<file path="src/rtl/mfc_pkg.sv">
// rtl/mfc_pkg.sv - shared types and constants for the miss/fill controller
package mfc_pkg;

    localparam int MFC_ADDR_W   = 32;
    localparam int MFC_LINE_W   = 128;
    localparam int MFC_OFFSET_W = 4;
    localparam int MFC_CNT_W    = 16;

    typedef enum logic [2:0] {
        ST_IDLE,
        ST_WB,
        ST_DRD,
        ST_IRD,
        ST_FILL
    } state_t;

    typedef enum logic {
        SIDE_I = 1'b0,
        SIDE_D = 1'b1
    } side_t;

    // Mask that clears the line offset; callers truncate to their address width.
    function automatic logic [63:0] line_mask(input int offset_w);
        return ~((64'd1 << offset_w) - 64'd1);
    endfunction

endpackage

</file>
<file path="src/rtl/sat_counter.sv">
// rtl/sat_counter.sv - saturating event counter with asynchronous reset
module sat_counter #(
    parameter int CNT_W = 16
) (
    input  logic             i_clk,
    input  logic             i_reset,
    input  logic             i_inc,
    output logic [CNT_W-1:0] o_cnt
);

    logic [CNT_W-1:0] r_cnt;

    always_ff @(posedge i_clk or posedge i_reset) begin
        if (i_reset) begin
            r_cnt <= '0;
        end else if (i_inc && (r_cnt != {CNT_W{1'b1}})) begin
            r_cnt <= r_cnt + CNT_W'(1);
        end
    end

    assign o_cnt = r_cnt;

endmodule

</file>
<file path="src/rtl/miss_fill_controller.sv">
// rtl/miss_fill_controller.sv - serves I/D cache misses over one line-wide memory port
module miss_fill_controller
    import mfc_pkg::*;
#(
    parameter int ADDR_W   = MFC_ADDR_W,
    parameter int LINE_W   = MFC_LINE_W,
    parameter int OFFSET_W = MFC_OFFSET_W,
    parameter int CNT_W    = MFC_CNT_W
) (
    input  logic              clk,
    input  logic              reset,
    input  logic              imiss,
    input  logic [ADDR_W-1:0] iaddr,
    input  logic              dmiss,
    input  logic [ADDR_W-1:0] daddr,
    input  logic              dwb,
    input  logic [ADDR_W-1:0] wb_addr,
    input  logic [LINE_W-1:0] wb_data,
    output logic              mem_req,
    output logic              mem_we,
    output logic [ADDR_W-1:0] mem_addr,
    output logic [LINE_W-1:0] mem_wdata,
    input  logic              mem_ack,
    input  logic [LINE_W-1:0] mem_rdata,
    output logic              ifill,
    output logic              dfill,
    output logic [ADDR_W-1:0] fill_addr,
    output logic [LINE_W-1:0] fill_line,
    output logic              busy,
    output logic [CNT_W-1:0]  imiss_cnt,
    output logic [CNT_W-1:0]  dmiss_cnt
);

    localparam logic [ADDR_W-1:0] ADDR_MASK = ADDR_W'(line_mask(OFFSET_W));

    state_t            r_state,     w_state_nxt;
    side_t             r_side,      w_side_nxt;
    logic              r_mem_req,   w_mem_req_nxt;
    logic              r_mem_we,    w_mem_we_nxt;
    logic [ADDR_W-1:0] r_mem_addr,  w_mem_addr_nxt;
    logic [LINE_W-1:0] r_mem_wdata, w_mem_wdata_nxt;
    logic [ADDR_W-1:0] r_rd_addr,   w_rd_addr_nxt;
    logic [ADDR_W-1:0] r_fill_addr, w_fill_addr_nxt;
    logic [LINE_W-1:0] r_fill_line, w_fill_line_nxt;
    logic              r_ifill,     w_ifill_nxt;
    logic              r_dfill,     w_dfill_nxt;
    logic              r_busy,      w_busy_nxt;
    logic              r_ign_i,     w_ign_i_nxt;
    logic              r_ign_d,     w_ign_d_nxt;
    logic              w_inc_i;
    logic              w_inc_d;
    logic              w_i_elig;
    logic              w_d_elig;

    // The caches drop their miss level one cycle after the pulse, so mask it once.
    assign w_i_elig   = imiss & ~r_ign_i;
    assign w_d_elig   = dmiss & ~r_ign_d;
    assign w_busy_nxt = (w_state_nxt != ST_IDLE);

    always_comb begin
        w_state_nxt     = r_state;
        w_side_nxt      = r_side;
        w_mem_req_nxt   = r_mem_req;
        w_mem_we_nxt    = r_mem_we;
        w_mem_addr_nxt  = r_mem_addr;
        w_mem_wdata_nxt = r_mem_wdata;
        w_rd_addr_nxt   = r_rd_addr;
        w_fill_addr_nxt = r_fill_addr;
        w_fill_line_nxt = r_fill_line;
        w_ifill_nxt     = 1'b0;
        w_dfill_nxt     = 1'b0;
        w_ign_i_nxt     = 1'b0;
        w_ign_d_nxt     = 1'b0;
        w_inc_i         = 1'b0;
        w_inc_d         = 1'b0;
        case (r_state)
            ST_IDLE: begin
                if (w_d_elig) begin
                    w_inc_d       = 1'b1;
                    w_side_nxt    = SIDE_D;
                    w_mem_req_nxt = 1'b1;
                    w_rd_addr_nxt = daddr & ADDR_MASK;
                    if (dwb) begin
                        w_state_nxt     = ST_WB;
                        w_mem_we_nxt    = 1'b1;
                        w_mem_addr_nxt  = wb_addr & ADDR_MASK;
                        w_mem_wdata_nxt = wb_data;
                    end else begin
                        w_state_nxt    = ST_DRD;
                        w_mem_we_nxt   = 1'b0;
                        w_mem_addr_nxt = daddr & ADDR_MASK;
                    end
                end else if (w_i_elig) begin
                    w_inc_i        = 1'b1;
                    w_side_nxt     = SIDE_I;
                    w_state_nxt    = ST_IRD;
                    w_mem_req_nxt  = 1'b1;
                    w_mem_we_nxt   = 1'b0;
                    w_mem_addr_nxt = iaddr & ADDR_MASK;
                end
            end
            ST_WB: begin
                if (mem_ack) begin
                    w_state_nxt    = ST_DRD;
                    w_mem_we_nxt   = 1'b0;
                    w_mem_addr_nxt = r_rd_addr;
                end
            end
            ST_DRD, ST_IRD: begin
                if (mem_ack) begin
                    w_state_nxt     = ST_FILL;
                    w_mem_req_nxt   = 1'b0;
                    w_fill_line_nxt = mem_rdata;
                    w_fill_addr_nxt = r_mem_addr;
                    if (r_state == ST_DRD) begin
                        w_dfill_nxt = 1'b1;
                    end else begin
                        w_ifill_nxt = 1'b1;
                    end
                end
            end
            ST_FILL: begin
                w_state_nxt = ST_IDLE;
                w_ign_i_nxt = (r_side == SIDE_I);
                w_ign_d_nxt = (r_side == SIDE_D);
            end
            default: begin
                w_state_nxt   = ST_IDLE;
                w_mem_req_nxt = 1'b0;
            end
        endcase
    end

    always_ff @(posedge clk or posedge reset) begin
        if (reset) begin
            r_state     <= ST_IDLE;
            r_side      <= SIDE_I;
            r_mem_req   <= 1'b0;
            r_mem_we    <= 1'b0;
            r_mem_addr  <= '0;
            r_mem_wdata <= '0;
            r_rd_addr   <= '0;
            r_fill_addr <= '0;
            r_fill_line <= '0;
            r_ifill     <= 1'b0;
            r_dfill     <= 1'b0;
            r_busy      <= 1'b0;
            r_ign_i     <= 1'b0;
            r_ign_d     <= 1'b0;
        end else begin
            r_state     <= w_state_nxt;
            r_side      <= w_side_nxt;
            r_mem_req   <= w_mem_req_nxt;
            r_mem_we    <= w_mem_we_nxt;
            r_mem_addr  <= w_mem_addr_nxt;
            r_mem_wdata <= w_mem_wdata_nxt;
            r_rd_addr   <= w_rd_addr_nxt;
            r_fill_addr <= w_fill_addr_nxt;
            r_fill_line <= w_fill_line_nxt;
            r_ifill     <= w_ifill_nxt;
            r_dfill     <= w_dfill_nxt;
            r_busy      <= w_busy_nxt;
            r_ign_i     <= w_ign_i_nxt;
            r_ign_d     <= w_ign_d_nxt;
        end
    end

    sat_counter #(.CNT_W(CNT_W)) u_icnt (
        .i_clk   (clk),
        .i_reset (reset),
        .i_inc   (w_inc_i),
        .o_cnt   (imiss_cnt)
    );

    sat_counter #(.CNT_W(CNT_W)) u_dcnt (
        .i_clk   (clk),
        .i_reset (reset),
        .i_inc   (w_inc_d),
        .o_cnt   (dmiss_cnt)
    );

    assign mem_req   = r_mem_req;
    assign mem_we    = r_mem_we;
    assign mem_addr  = r_mem_addr;
    assign mem_wdata = r_mem_wdata;
    assign ifill     = r_ifill;
    assign dfill     = r_dfill;
    assign fill_addr = r_fill_addr;
    assign fill_line = r_fill_line;
    assign busy      = r_busy;

endmodule
</file>
<file path="config.mk">
export PLATFORM = ihp-sg13g2
export DESIGN_NAME = miss_fill_controller
export DESIGN_NICKNAME = d
export VERILOG_FILES = /design/src/rtl/mfc_pkg.sv /design/src/rtl/sat_counter.sv /design/src/rtl/miss_fill_controller.sv
export SDC_FILE = /design/constraint.sdc
export NUM_CORES = 1
export LEC_CHECK = 0
export ABC_AREA = 1
export BUFFER_PORTS_ARGS = -buffer_cell sg13g2_buf_4
export CORE_MARGIN = 30
export CORE_UTILIZATION = 50
export CTS_BUF_LIST = sg13g2_buf_4
export DETAILED_ROUTE_END_ITERATION = 7
export PLACE_DENSITY = 0.83
export REMOVE_ABC_BUFFERS = 1
export SYNTH_ARGS = -nofsm -noshare
export SYNTH_HDL_FRONTEND = slang
export SYNTH_SLANG_ARGS = --single-unit
</file>
<file path="constraint.sdc">
create_clock -name clk -period 8.7 [get_ports clk]
set_clock_uncertainty 0.1 [all_clocks]
set_input_delay 0.435 -clock clk [delete_from_list [all_inputs] [get_ports clk]]
set_output_delay 0.435 -clock clk [all_outputs]
set_load 0.02 [all_outputs]
</file>
# --- After elaboration in Yosys (flattened, before gate mapping) ---
# Cells that the tools add are included.
op_classes:
  n_eq_ne: 9
  mux: 33
  reduce_logical: 14
  addsub: 2
  n_bitwise: 6
ops:
  columns: ["operator", "n"]
  rows:
  - ["two-way mux 32 bit", 4]
  - ["case mux 32 bit (2 select lines)", 1]
  - ["adder 16 x 1 -> 16 bit (second input constant)", 2]
  - ["inequality test 16 bit (second input constant)", 2]
  - ["two-way mux 1 bit", 20]
  - ["two-way mux 3 bit", 4]
  - ["case mux 3 bit (3 select lines)", 1]
  - ["AND reduction 3 bit", 3]
  - ["equality test 3 x 2 -> 1 bit (second input constant)", 2]
  - ["AND reduction 2 bit", 3]
  - ["inequality test 2 bit (second input constant)", 2]
  - ["NOT 1 bit", 4]
  - ["nonzero test 2 bit", 2]
  - ["OR reduction 2 bit", 2]
  - ["equality test 3 x 1 -> 1 bit (second input constant)", 1]
  - ["equality test 3 bit (second input constant)", 1]
  - ["zero test 3 bit", 1]
  - ["inequality test 3 bit (second input constant)", 1]
  - ["case mux 1 bit (3 select lines)", 1]
  - ["nonzero test 3 bit", 1]
  - ["bitwise AND 1 bit", 2]
  - ["logical AND 1 bit", 2]
  - ["two-way mux 2 bit", 1]
  - ["case mux 1 bit (2 select lines)", 1]
totals:
  reg_bits: 391
  word_cells: 80
  in_bits: 358
  out_inout_bits: 357

# --- Depth between registers and ports, before layout ---
# Gate-level depths: netlist (run 1).
depth:
  word_depth: 6
  ltp_mapped: 16
  depth_no_buf: 14

# --- Modules after synthesis ---
# Synthesis (run 1) repeated with hierarchy kept, for this count alone.
unflattened:
  hier_cells: 1340
  hier_area_um2: 29890.4
modules_own_cells:
  columns: ["mod", "seq_area_each_um2", "area_each_um2", "cells_each", "instances"]
  rows:
  - ["miss_fill_controller", 17195.1, 26624.5, 1126, 1]
  - ["sat_counter", 783.8, 1633.0, 107, 2]

# --- Worst setup path before layout (run 1) ---
# No wires, ideal clock.
synth_path:
  path_type: "register to register"
  start: "register u_dcnt.r_cnt[0], in the netlist u_dcnt.o_cnt[0]"
  end: "register u_dcnt.r_cnt[11], in the netlist u_dcnt.o_cnt[11]"
  t_arrival_ps: 1596
  synth_period_minus_slack_ps: 1814
  setup_time_ps: 118
  slack_ps: 6886
  path_stages_with_launch: 17
  required_time_ps: 8482
  path_cell_list: "dfrbpq_1 > nand2_1 > nor2b_2 > nand2_1 > nor2b_2 > nand3_1 > nor2b_2 > nand3_1 > nor2b_2 > nand2_1 > nor2b_1 > nand2b_1 > buf_2 > nand2_2 > buf_8 > nand2_1 > nand2_1"
synth_between:
  elab_chain_cells: 2
synth_rtl:
  columns: ["element", "line_no", "text"]
  rows:
  - ["start, declared", "sat_counter.sv:11", "logic [CNT_W-1:0] r_cnt;"]
  - ["start signal, assigned", "sat_counter.sv:17", "r_cnt <= r_cnt + CNT_W'(1);"]
  - ["branches (longest 2 deep; another with adder 16 x 1 -> 16 bit)", null, null]
# Parallel ways; which one is timed is not known.
# A chain may end at the register's enable or synchronous reset.

# --- Worst setup path in the final report (run 1) ---
layout_path:
  start: "register r_ign_d"
  end: "register r_mem_wdata[72], in the netlist mem_wdata[72]"
layout_between:
  elab_chain_cells: 3
layout_rtl:
  columns: ["element", "line_no", "text"]
  rows:
  - ["start, declared", "miss_fill_controller.sv:49", "logic r_ign_d, w_ign_d_nxt;"]
  - ["start signal, assigned", "miss_fill_controller.sv:164", "r_ign_d <= w_ign_d_nxt;"]
  - ["NOT 1 bit", "miss_fill_controller.sv:57", "assign w_d_elig = dmiss & ~r_ign_d;"]
  - ["bitwise AND 1 bit", "miss_fill_controller.sv:57", null]
  - ["AND reduction 3 bit (no line)", null, null]
  - ["end signal, assigned", "miss_fill_controller.sv:156", "r_mem_wdata <= w_mem_wdata_nxt;"]
  - ["end, declared", "miss_fill_controller.sv:41", "logic [LINE_W-1:0] r_mem_wdata, w_mem_wdata_nxt;"]
# Every way passes these cells.

==> results of run 1 <==
## area by class of cell
type / count / area [um2] / area share
inverters: 82 / 446 / 0.0109
repair buffers: 857 / 11300 / 0.274
clock buffers: 97 / 1410 / 0.0342
tie cells: 8 / 58.1 / 0.00141
flip-flops and latches: 383 / 18800 / 0.456
multi-input cells: 747 / 9030 / 0.220
clock inverters: 28 / 158 / 0.00384
## how the worst max path moves through the flow
stage | slack (ps) | endpoint | cells past startpoint | startpoint
6_report | 6190 | mem_wdata[72] | 9 | r_ign_d
3_5_place_dp | 5780 | mem_wdata[72] | 10 | dmiss
2_1_floorplan | 1510 | busy | 1 | reset
3_3_place_gp | 5890 | mem_wdata[121] | 10 | dmiss
5_1_grt | 5930 | mem_wdata[72] | 9 | r_ign_d
4_1_cts | 6140 | mem_wdata[0] | 9 | r_ign_d
## through the flow
step           setup WS [ps]  power (uW)  hold WS (ps)
2_1_floorplan           1510        5280           132
3_3_place_gp            5890        6320           139
3_5_place_dp            5780        6380           159
4_1_cts                 6140        7230          51.9
5_1_grt                 5930        7480          13.8
6_report                6190        7220          81.1
## per-layer routing
layer   routed length (um)  vias up  part of all wire
Metal2               46600     6274              0.52
Metal1                   -     6459                 -
Metal5                  37        -           0.00041
Metal4                2130        2             0.024
Metal3               41600      265              0.46
## worst reg2reg max path: stages (launching register included)
cell	delay (ps)
dfrbpq_1	170
nor2b_1	130
nand2_1	140
nor2_1	380
buf_1	270
buf_1	220
buf_1	240
buf_1	250
buf_1	260
mux2_1	220
## cell families after synthesis
family                 Yosys count
AND/OR/NAND/NOR                290
multiplexers                   256
XOR/XNOR                        19
other                            1
buffers and inverters          167
AO/OA/AOI/OAI                  182
flip-flops                     383
## cells in the final DEF, fill, tap and decap left out
cell      netlist  routed
nand2_2        23      23
nand3b_1        2       2
inv_1          82     107
o21ai_1        65      65
nand2_1        51      51
nor2b_1        10      10
buf_4           4     791
inv_2           0       3
tielo           1       8
nand3_1        65      65
a22oi_1         1       1
nand2b_1       30      30
a21o_1          1       1
nor2_1         97      97
buf_1          78     163
dfrbpq_1      383     383
a21oi_1       115     115
nor3_2          3       3
xor2_1          8       8
mux2_1        256     256
nand4_1         2       2
nor2b_2         4       4
xnor2_1        11      11
nor3_1          3       3
## synth_stat cells (11+ instances only)
cell type  count  area [um2]
xnor2_1       11         160
nand2_2       23         250
nand2_1       51         370
nand2b_1      30         272
inv_1         82         446
nor2_1        97         704
nand3_1       65         590
dfrbpq_1     383       18800
mux2_1       256        4640
a21oi_1      115        1040
buf_1         78         566
o21ai_1       65         590
## state kept, by name, summed over array words and instances (netlist names), 3 cells and up
register	cells
r_rd_addr	28
u_dcnt.o_cnt	16
mem_wdata	128
u_icnt.o_cnt	16
fill_line	128
fill_addr	28
mem_addr	28
r_state	3
## power breakdown
part	internal [uW]	switching [uW]
Combinational	1270	1280
Sequential	3490	321
Clock	418	433
Total	5180	2040
==> metrics.md, run 1 <==
| Metric | Value |
|---|---|
| RR Startpoint | `r_ign_d` |
| Die Y | `301 um` |
| Post-synthesis compound-gate area fraction | `0.0573` |
| Cell area after placement | `between 30000 and 40000 um2` |
| Failing checks | `max-fanout violations` |
| Via/cell ratio | `5.90` |
| # diodes | `0` |
| Metal2 Use GR | `0.302` |
| Antenna violations before repair | `0` |
| Critical path, cell by cell | `nor2b_1 -> nand2_1 -> nor2_1 -> buf_1 -> buf_1 -> buf_1 -> buf_1 -> buf_1 -> mux2_1` |
| Clk buf depth | `3` |
| Final Setup Violations | `0` |
| Most crowded layer after global routing | `Metal2` |
| Max Slew Vio Count | `0` |
| Synthesized area per cell | `~22 um2` |
| Setup TNS | `0 ps` |
| Initial DRT Pass Iterations | `5` |
| Residual DRC | `0` |
| Tightest Pin Transition | `roughly 440 ps` |
| Final ANT Viol Nets | `0` |
| Later-pin clock latency in the skew report | `about 430 ps` |
| GRT Total Usage | `0.125` |
| CORE AREA | `57200 um2` |
| Drt total wl | `~90000 um` |
| Delay-heaviest family, CP | `buffers and inverters` |
| Cell count after synthesis | `1298` |
| Row cnt | `63` |
| CP max FO | `8` |
| Buffers added on ports | `between 600 and 700` |
| Post-layout util | `0.719` |
| Horiz. Die Dim | `between 300 and 400 um` |
| Clk slew on worst S/H paths | `50 ps` |
| DP HPWL | `roughly 78000 um` |
| # nets final | `2519` |
| Reg2reg end | `mem_wdata[72]` |
| Hold path endpoint | `mem_wdata[28]` |
| Total grt overflow | `0` |
| WP data required | `8900 ps` |
| Worst reg2reg path depth | `9` |
| Slew headroom | `0.824` |
| MaxCap Viol Count | `0` |
| First-pass GRT wire length | `around 120000 um` |
| CTS tree | `built` |
| Root Driver | `buf_4` |
| GRT Metal4 Usage | `0.00194` |
| Boundary Pins | `between 700 and 800` |
| Mux cell area share after synthesis | `0.161` |
| Max-fanout violation count | `1` |
| Post-route cell area | `around 41000 um2` |
| Synthesized area | `about 29000 um2` |
| Post-Place Cells | `about 2.1k` |
| Static leakage | `1.38 uW` |
| Tap Count | `0` |
| DRT iter0 DRCs | `814` |
| PD cells | `between 150 and 200 nW/um2` |
| Vias | `13.0k` |
| Top FF cell, synth | `dfrbpq_1` |
| Setup slack, reg-to-reg | `approximately 6200 ps` |
| Minimum clock period | `about 2500 ps` |
| Max incr delay on CP | `between 300 and 400 ps` |
| Final Cycle Share | `0.289` |
| Hold Crit Class | `in2reg` |
| Vias in the first global route | `about 13k` |
| Clock sink total | `about 380` |
| Number of CTS-inserted buffers | `between 80 and 90` |
| Status | `finished, violations left` |
| Finished Layout Cells | `around 2.2k` |
| # fillers | `2349` |
| CTS Hold Bufs | `0` |
| Pin count of the biggest net entering global routing | `17` |
| CTS H-tree lvls | `4` |
| Layout cell share with drive strength beyond 1 | `0.374` |
| Warnings, synthesis | `1` |
| DR WL/cell | `just over 40 um` |
| Count of buffer and inverter cells on the critical path | `5` |
| Routability cong. | `0.648` |
| DIE AREA | `approximately 90000 um2` |
| CP Data Arrival Time | `between 2000 and 3000 ps` |
| Hold depth | `2` |
| Xor and xnor fraction of the mapped netlist area | `0.00953` |
| Worst ir drop on vdd | `around 2600 uV` |
| Largest family of logic cells by synthesized area | `multiplexers` |
| RSZ-0062 raised after global routing | `no` |
| CP startpoint kind | `flop` |
| CP endpoint kind | `flop` |
| Post-synthesis sequential area ratio | `0.649` |
| Final Hold Vio Count | `0` |
| Critical path class | `reg2reg` |
| Highest clock rate | `between 300 and 400 MHz` |
| GR Util Metal3 | `0.206` |
| PostCTS Resize Cnt | `0` |
| Worst hold path startpoint | `wb_data[28]` |
| Slowest CP cell | `nor2_1` |
| # Post-CTS Setup Buffers | `0` |
| Post-synthesis register bit count | `roughly 380` |
| Syn-to-layout area delta | `42.2%` |
| Synth unique cells | `25` |
| Simple-gate share of the synthesized area | `0.0847` |
| Starting Density | `0.506` |
| Critical Path Most Common Cell | `buf_1` |
(Power assumes the default switching activity.)
==> inputs of run 2 (changes only) <==
--- a/config.mk
+++ b/config.mk
@@ -8,10 +8,10 @@
 export ABC_AREA = 1
 export BUFFER_PORTS_ARGS = -buffer_cell sg13g2_buf_4
 export CORE_MARGIN = 30
-export CORE_UTILIZATION = 50
+export CORE_UTILIZATION = 45
 export CTS_BUF_LIST = sg13g2_buf_4
 export DETAILED_ROUTE_END_ITERATION = 7
-export PLACE_DENSITY = 0.83
+export PLACE_DENSITY = 0.79
 export REMOVE_ABC_BUFFERS = 1
 export SYNTH_ARGS = -nofsm -noshare
 export SYNTH_HDL_FRONTEND = slang
==> constraint.sdc (replaced) <==
create_clock -name clk -period 2 [get_ports clk]
set_clock_uncertainty 0.1 [all_clocks]
set_input_delay 0.1 -clock clk [delete_from_list [all_inputs] [get_ports clk]]
set_output_delay 0.1 -clock clk [all_outputs]
set_load 0.02 [all_outputs]
==> metrics.md, run 2 (synthesized netlist as in run 1, its figures left out) <==
| Metric | Value |
|---|---|
| Logic pwr share | `0.374 (+0.020)` |
| Starting Density | `0.451 (-0.0546)` |
| Max-fanout violation count | `1 (unchanged)` |
| Count of buffer and inverter cells on the critical path | `5 (unchanged)` |
| CORE AREA | `64100 um2 (+12%)` |
| Most frequent cells in the layout | `buf_4 (797), dfrbpq_1 (381), dlygate4sd3_1 (346)` |
| Max incr delay on CP | `400 ps (+20 ps)` |
| Internal | `23200 uW (+350%)` |
| CP Data Arrival Time | `2090 ps (-620 ps)` |
| Status | `finished, violations left` |
| Clock power share | `0.119 (about the same)` |
| Pin count of the biggest net entering global routing | `17 (unchanged)` |
| RR Startpoint | `r_ign_d` |
| CP endpoint kind | `flop` |
| # nets final | `2907 (+15%)` |
| Minimum clock period | `1890 ps (-622 ps)` |
| Row cnt | `67 (+6.3%)` |
| Clk slew on worst S/H paths | `60 ps (about the same)` |
| PD cells | `697 nW/um2 (+300%)` |
| Clock sink total | `383 (unchanged)` |
| Vias in the first global route | `16.0k (+19%)` |
| Final Hold Vio Count | `0 (unchanged)` |
| Antenna violations before repair | `1 (+1)` |
| GRT Total Usage | `0.144 (+0.0187)` |
| Switching part of the total | `0.298 (+0.0154)` |
| Metal3 WL | `45600 um (+9.7%)` |
| Critical path class | `reg2reg` |
| Highest clock rate | `529 MHz (+33%)` |
| DIE AREA | `98300 um2 (+8.8%)` |
| Max Slew Vio Count | `0 (unchanged)` |
| Clk buf depth | `3 (unchanged)` |
| Total power draw | `33000 uW (+360%)` |
| Final ANT Viol Nets | `0 (unchanged)` |
| Critical path, cell by cell | `nor2b_1 -> inv_1 -> buf_2 -> buf_1 -> buf_1 -> a21oi_1 -> o21ai_1 -> dlygate4sd3_1 -> nand3_1 -> o21ai_1` |
| DR WL/cell | `43.0 um (+4.7%)` |
| Via/cell ratio | `6.09 (+3.1%)` |
| Sequential share of power | `0.507 (-0.021)` |
| WP data required | `2200 ps (-6700 ps)` |
| Tap Count | `0 (unchanged)` |
| Boundary Pins | `715 (unchanged)` |
| Worst ir drop on vdd | `8840 uV (+240%)` |
| Static leakage | `1.61 uW (+16%)` |
| Buffers added on ports | `694 (unchanged)` |
| Residual DRC | `0 (unchanged)` |
| Initial DRT Pass Iterations | `5 (unchanged)` |
| Reg2reg end | `mem_addr[23]` |
| WL Metal2 | `59300 um (+27%)` |
| Delay-heaviest family, CP | `buffers and inverters` |
| Later-pin clock latency in the skew report | `450 ps (+20 ps)` |
| Root Driver | `buf_4` |
| WL Metal4 | `6790 um (+220%)` |
| Horiz. Die Dim | `314 um (+4.3%)` |
| Vias | `15.8k (+22%)` |
| Failing checks | `max-fanout violations` |
| Hold Crit Class | `in2async` |
| Final Cycle Share | `0.945 (+0.656)` |
| Post-route cell area | `47400 um2 (+15%)` |
| Total grt overflow | `0 (unchanged)` |
| Post-layout util | `0.740 (+0.0202)` |
| First-pass GRT wire length | `153000 um (+25%)` |
| CP max FO | `8 (unchanged)` |
| Number of CTS-inserted buffers | `82 (unchanged)` |
| Switch Pwr | `9840 uW (+380%)` |
| Final Setup Violations | `0 (unchanged)` |
| CP startpoint kind | `flop` |
| CTS H-tree lvls | `4 (unchanged)` |
| CTS tree | `built` |
| MaxCap Viol Count | `0 (unchanged)` |
| Setup TNS | `0 ps (unchanged)` |
| Layout cell share with drive strength beyond 1 | `0.336 (-0.0381)` |
| Drt total wl | `112000 um (+24%)` |
| Setup slack, reg-to-reg | `110 ps (-6080 ps)` |
| Syn-to-layout area delta | `63.8%` |
| Most common cell after layout, fill and taps aside | `buf_4` |
| DRT iter0 DRCs | `1374 (+69%)` |
| Die Y | `314 um (+4.3%)` |
| Slowest CP cell | `dlygate4sd3_1` |
| Slew headroom | `0.852 (+0.0279)` |
| # diodes | `0 (unchanged)` |
| Worst reg2reg path depth | `10 (+1)` |
| Tightest Pin Transition | `370 ps (-70.0 ps)` |
| Routability cong. | `0.668 (+3.1%)` |
| Cell area after placement | `40100 um2 (+1.3%)` |
| DP HPWL | `78200 um (+0.63%)` |
## run 2: final cells by class
cell class / count / area [um2]
Clock inverter: 38 / 216
Sequential cell: 383 / 18800
Clock buffer: 97 / 1410
Fill cell: 2257 / 16700
Inverter: 82 / 448
Timing Repair Buffer: 1245 / 17500
Tie cell: 8 / 58.1
Multi-Input combinational cell: 747 / 9040
## run 2: worst max-delay path by stage
stage                               start          endpoint  slack, ps  cells past startpoint
after floorplan                     reset              busy      -4850                      1
after global placement    u_dcnt.o_cnt[0]  u_dcnt.o_cnt[12]        140                     15
after detailed placement  u_dcnt.o_cnt[0]   u_dcnt.o_cnt[6]         30                     15
after CTS                 u_dcnt.o_cnt[0]   u_dcnt.o_cnt[8]          3                     15
after global routing      u_dcnt.o_cnt[1]   u_dcnt.o_cnt[0]        -20                     15
final                             r_ign_d      mem_addr[23]        110                     10
## run 2: per-layer routing
metal | vias to the layer above | GRT usage | share of wire
Metal1 | 7251 | - | -
Metal2 | 7862 | 0.370 | 0.53
Metal3 | 716 | 0.208 | 0.41
Metal4 | 4 | 0.0150 | 0.061
Metal5 | - | 0 | 0.00022
## run 2: repair_timing
action	CTS	global route
hold buffers	346	0
endpoints found under the hold margin	320	0
resized for setup	0	6
endpoints found under the setup margin	0	19
setup buffers	0	5
## run 2: power groups by stage
stage	sequential (uW)	clock [uW]	combinational, uW
global route	16900	4210	12900
finish	16800	3940	12300
CTS	16500	3790	12000
floorplan	18300	0	4360
detailed placement	16600	0	11300
global placement	16500	0	11200
## run 2: metrics by stage
stage	hold slack (ps)	instances	setup slack [ps]
finish	39.7	2600	110
detailed placement	147	2114	34.0
floorplan	99.4	1220	-4850
global route	7.66	2600	-24.5
CTS	16.3	2595	3.17
global placement	141	2114	142
## run 2: worst register-to-register path: stages, from the launching register on
cell	delay (ps)
dfrbpq_1	180
nor2b_1	40
inv_1	50
buf_2	150
buf_1	200
buf_1	230
a21oi_1	140
o21ai_1	70
dlygate4sd3_1	400
nand3_1	140
o21ai_1	70
==> inputs of run 3 (changes only) <==
--- a/config.mk
+++ b/config.mk
@@ -5,7 +5,7 @@
 export SDC_FILE = /design/constraint.sdc
 export NUM_CORES = 1
 export LEC_CHECK = 0
-export ABC_AREA = 1
+export ABC_AREA = 0
 export BUFFER_PORTS_ARGS = -buffer_cell sg13g2_buf_4
 export CORE_MARGIN = 30
 export CORE_UTILIZATION = 45
==> metrics.md, run 3 <==
| Metric | Value |
|---|---|
| Status | `finished, violations left` |
| Failing checks | `max-fanout violations` |
| Boundary Pins | `715 (unchanged)` |
| Top FF cell, synth | `dfrbpq_1` |
| Syn-to-layout area delta | `62.0%` |
| Delay-heaviest family, CP | `buffers and inverters` |
| Residual DRC | `0 (unchanged)` |
| Final hold slack | `94.4 ps (+54.7 ps)` |
| Vias | `14.7k (-7.3%)` |
| Tap Count | `0 (unchanged)` |
| Most common cell after layout, fill and taps aside | `buf_4` |
| Horiz. Die Dim | `312 um (-0.38%)` |
| Max Slew Vio Count | `0 (unchanged)` |
| Layout cell share with drive strength beyond 1 | `0.346 (+0.00942)` |
| Finished Layout Cells | `2396 (-7.8%)` |
| Routability cong. | `0.662 (-0.96%)` |
| # fillers | `2165 (-4.1%)` |
| Post-synthesis sequential area ratio | `0.655 (+0.00623)` |
| CP Data Arrival Time | `2100 ps (about the same)` |
| DIE AREA | `97500 um2 (-0.77%)` |
| Final Hold Vio Count | `0 (unchanged)` |
| Post-Place Cells | `1924 (-9.0%)` |
| WL Metal4 | `4580 um (-33%)` |
| Via/cell ratio | `6.13 (+0.61%)` |
| Slowest CP cell | `dlygate4sd3_1` |
| Biggest area consumer among synthesized cells | `dfrbpq_1` |
| Later-pin clock latency in the skew report | `450 ps (about the same)` |
| DR WL/cell | `44.8 um (+4.2%)` |
| Critical Path Most Common Cell | `buf_1` |
| Die Y | `312 um (-0.38%)` |
| CTS H-tree lvls | `4 (unchanged)` |
| Row cnt | `66 (-1.5%)` |
| Drt total wl | `107000 um (-4.0%)` |
| WL Metal2 | `56000 um (-5.5%)` |
| DRT iter0 DRCs | `1048 (-24%)` |
| Pin count of the biggest net entering global routing | `17 (unchanged)` |
| Critical path class | `reg2reg` |
| Number of CTS-inserted buffers | `82 (unchanged)` |
| CP startpoint kind | `flop` |
| Max incr delay on CP | `400 ps (about the same)` |
| Highest clock rate | `533 MHz (+0.68%)` |
| Metal3 WL | `46600 um (+2.3%)` |
| Tightest Pin Transition | `532 ps (+161 ps)` |
| # diodes | `0 (unchanged)` |
| # nets final | `2712 (-6.7%)` |
| DP HPWL | `75400 um (-3.5%)` |
| Initial DRT Pass Iterations | `5 (unchanged)` |
| Synthesized area per cell | `25.2 um2 (+13%)` |
| Root Driver | `buf_4` |
| Top Metal Used | `Metal5` |
| # Post-CTS Setup Buffers | `0 (unchanged)` |
| PD cells | `710 nW/um2 (+1.9%)` |
| Critical path, cell by cell | `nand2b_1 -> buf_1 -> buf_1 -> buf_1 -> a21oi_1 -> a22oi_1 -> dlygate4sd3_1 -> a21oi_1` |
| Top-count cell post-synth | `dfrbpq_1` |
| Final Cycle Share | `0.939 (-0.00637)` |
| Final Setup Violations | `0 (unchanged)` |
| Final ANT Viol Nets | `0 (unchanged)` |
| Total grt overflow | `0 (unchanged)` |
| Cell count after synthesis | `1135 (-13%)` |
| Worst ir drop on vdd | `16100 uV (+82%)` |
| First-pass GRT wire length | `148000 um (-3.2%)` |
| CTS Hold Bufs | `346 (unchanged)` |
| Minimum clock period | `1880 ps (-12.7 ps)` |
| Clock sink total | `383 (unchanged)` |
| WP data required | `2220 ps (+20 ps)` |
| CP endpoint kind | `flop` |
| Vias in the first global route | `15.3k (-4.1%)` |
| Most frequent cells in the layout | `buf_4 (794), dfrbpq_1 (383), dlygate4sd3_1 (346)` |
| Clk buf depth | `3 (unchanged)` |
| MaxCap Viol Count | `0 (unchanged)` |
| Clk slew on worst S/H paths | `50 ps (about the same)` |
| RSZ-0062 raised after global routing | `no` |
| GRT Total Usage | `0.140 (-0.00355)` |
| Starting Density | `0.456 (+0.00423)` |
| Warnings, synthesis | `1 (unchanged)` |
| Slew headroom | `0.788 (-0.0644)` |
| Yosys top cell area share | `0.655 (+0.00623)` |
| CTS tree | `built` |
| Synth area leaders | `dfrbpq_1 (65%), mux2_1 (20%), a21oi_1 (2.0%), nand3_1 (1.4%), nand2_1 (1.3%)` |
| PostCTS Resize Cnt | `0 (unchanged)` |
| Setup WS post-layout | `123 ps (+12.7 ps)` |
| Antenna violations before repair | `0 (-1)` |
| Synth unique cells | `34 (+36%)` |
| Commonest cells post-synth | `dfrbpq_1 (383), mux2_1 (316), a21oi_1 (62), nand2_1 (51), nand3_1 (43)` |
| Worst slack, placed | `316 ps (+282 ps)` |
| Max-fanout violation count | `1 (unchanged)` |
| CP max FO | `8 (unchanged)` |
| Static leakage | `1.59 uW (-0.91%)` |
| Count of buffer and inverter cells on the critical path | `4 (-1)` |
| Post-synthesis register bit count | `383 (unchanged)` |
| Synthesized area | `28700 um2 (-0.95%)` |
| CORE AREA | `62900 um2 (-1.9%)` |
| Buffers added on ports | `694 (unchanged)` |
| Hold Crit Class | `in2async` |
## run 3: cell count changes in the layout (fill, tap and decap cells not counted), sizes merged, moves of 23 or more
cell / previous run / this run
inv: 120 / 64
o21ai: 65 / 2
a22oi: 1 / 29
nor2: 97 / 39
buf: 996 / 958
a21oi: 115 / 63
nand2: 74 / 51
mux2: 256 / 316
## run 3: routing by layer
metal | vias up | track usage
Metal5 | - | 0
Metal2 | 7458 | 0.349
Metal1 | 6729 | -
Metal4 | 6 | 0.0106
Metal3 | 487 | 0.216
## run 3: cells by family (layout without fill, tap and decap cells)
logic type | after synthesis | after routing | synth area share
flip-flops | 383 | 383 | 0.655
multiplexers | 316 | 316 | 0.200
AND/OR/NAND/NOR | 204 | 204 | 0.0623
buffers and inverters | 114 | 1368 | 0.0391
AO/OA/AOI/OAI | 95 | 95 | 0.0322
XOR/XNOR | 22 | 22 | 0.0111
other | 1 | 8 | 0.000253
## run 3: final timing paths
path	to	slack (ps)	depth (start not counted)	from
max	mem_addr[8]	120	8	r_ign_d
min	mem_addr[23]	90	4	reset
max reg2reg	mem_addr[8]	120	8	r_ign_d
min reg2reg	r_ign_i	180	1	r_side
max in group asynchronous	mem_wdata[67]	1160	6	reset
min in group clk	fill_line[106]	110	3	mem_rdata[106]
## run 3: layout make-up
type                            count  area (um2)  share of cell area
Inverter                           35         191             0.00411
Clock inverter                     29         180             0.00387
Sequential cell                   383       18800               0.404
Multi-Input combinational cell    637        8760               0.189
Timing Repair Buffer             1207       17000               0.367
Tie cell                            8        58.1             0.00125
Clock buffer                       97        1410              0.0303
## run 3: metrics by stage
step	total power (uW)	util	instance area, um2	TNS [ps]
floorplan	22900	-	27800	-3175890
global placement	27600	0.623	39200	0
CTS	32200	0.738	46400	0
global route	34000	0.738	46400	0
finish	33000	0.738	46400	0
detailed placement	27800	0.623	39200	0
## run 3: power breakdown
| part | total (uW) | switching [uW] | internal (uW) |
|---|---|---|---|
| clock network | 3900 | 2070 | 1830 |
| registers | 17000 | 1750 | 15200 |
| logic | 12100 | 5760 | 6320 |
## run 3: tightest hold or removal path, cell delays in order
cell and delay, ps:
buf_4 60, inv_1 130, buf_8 130, buf_1 110
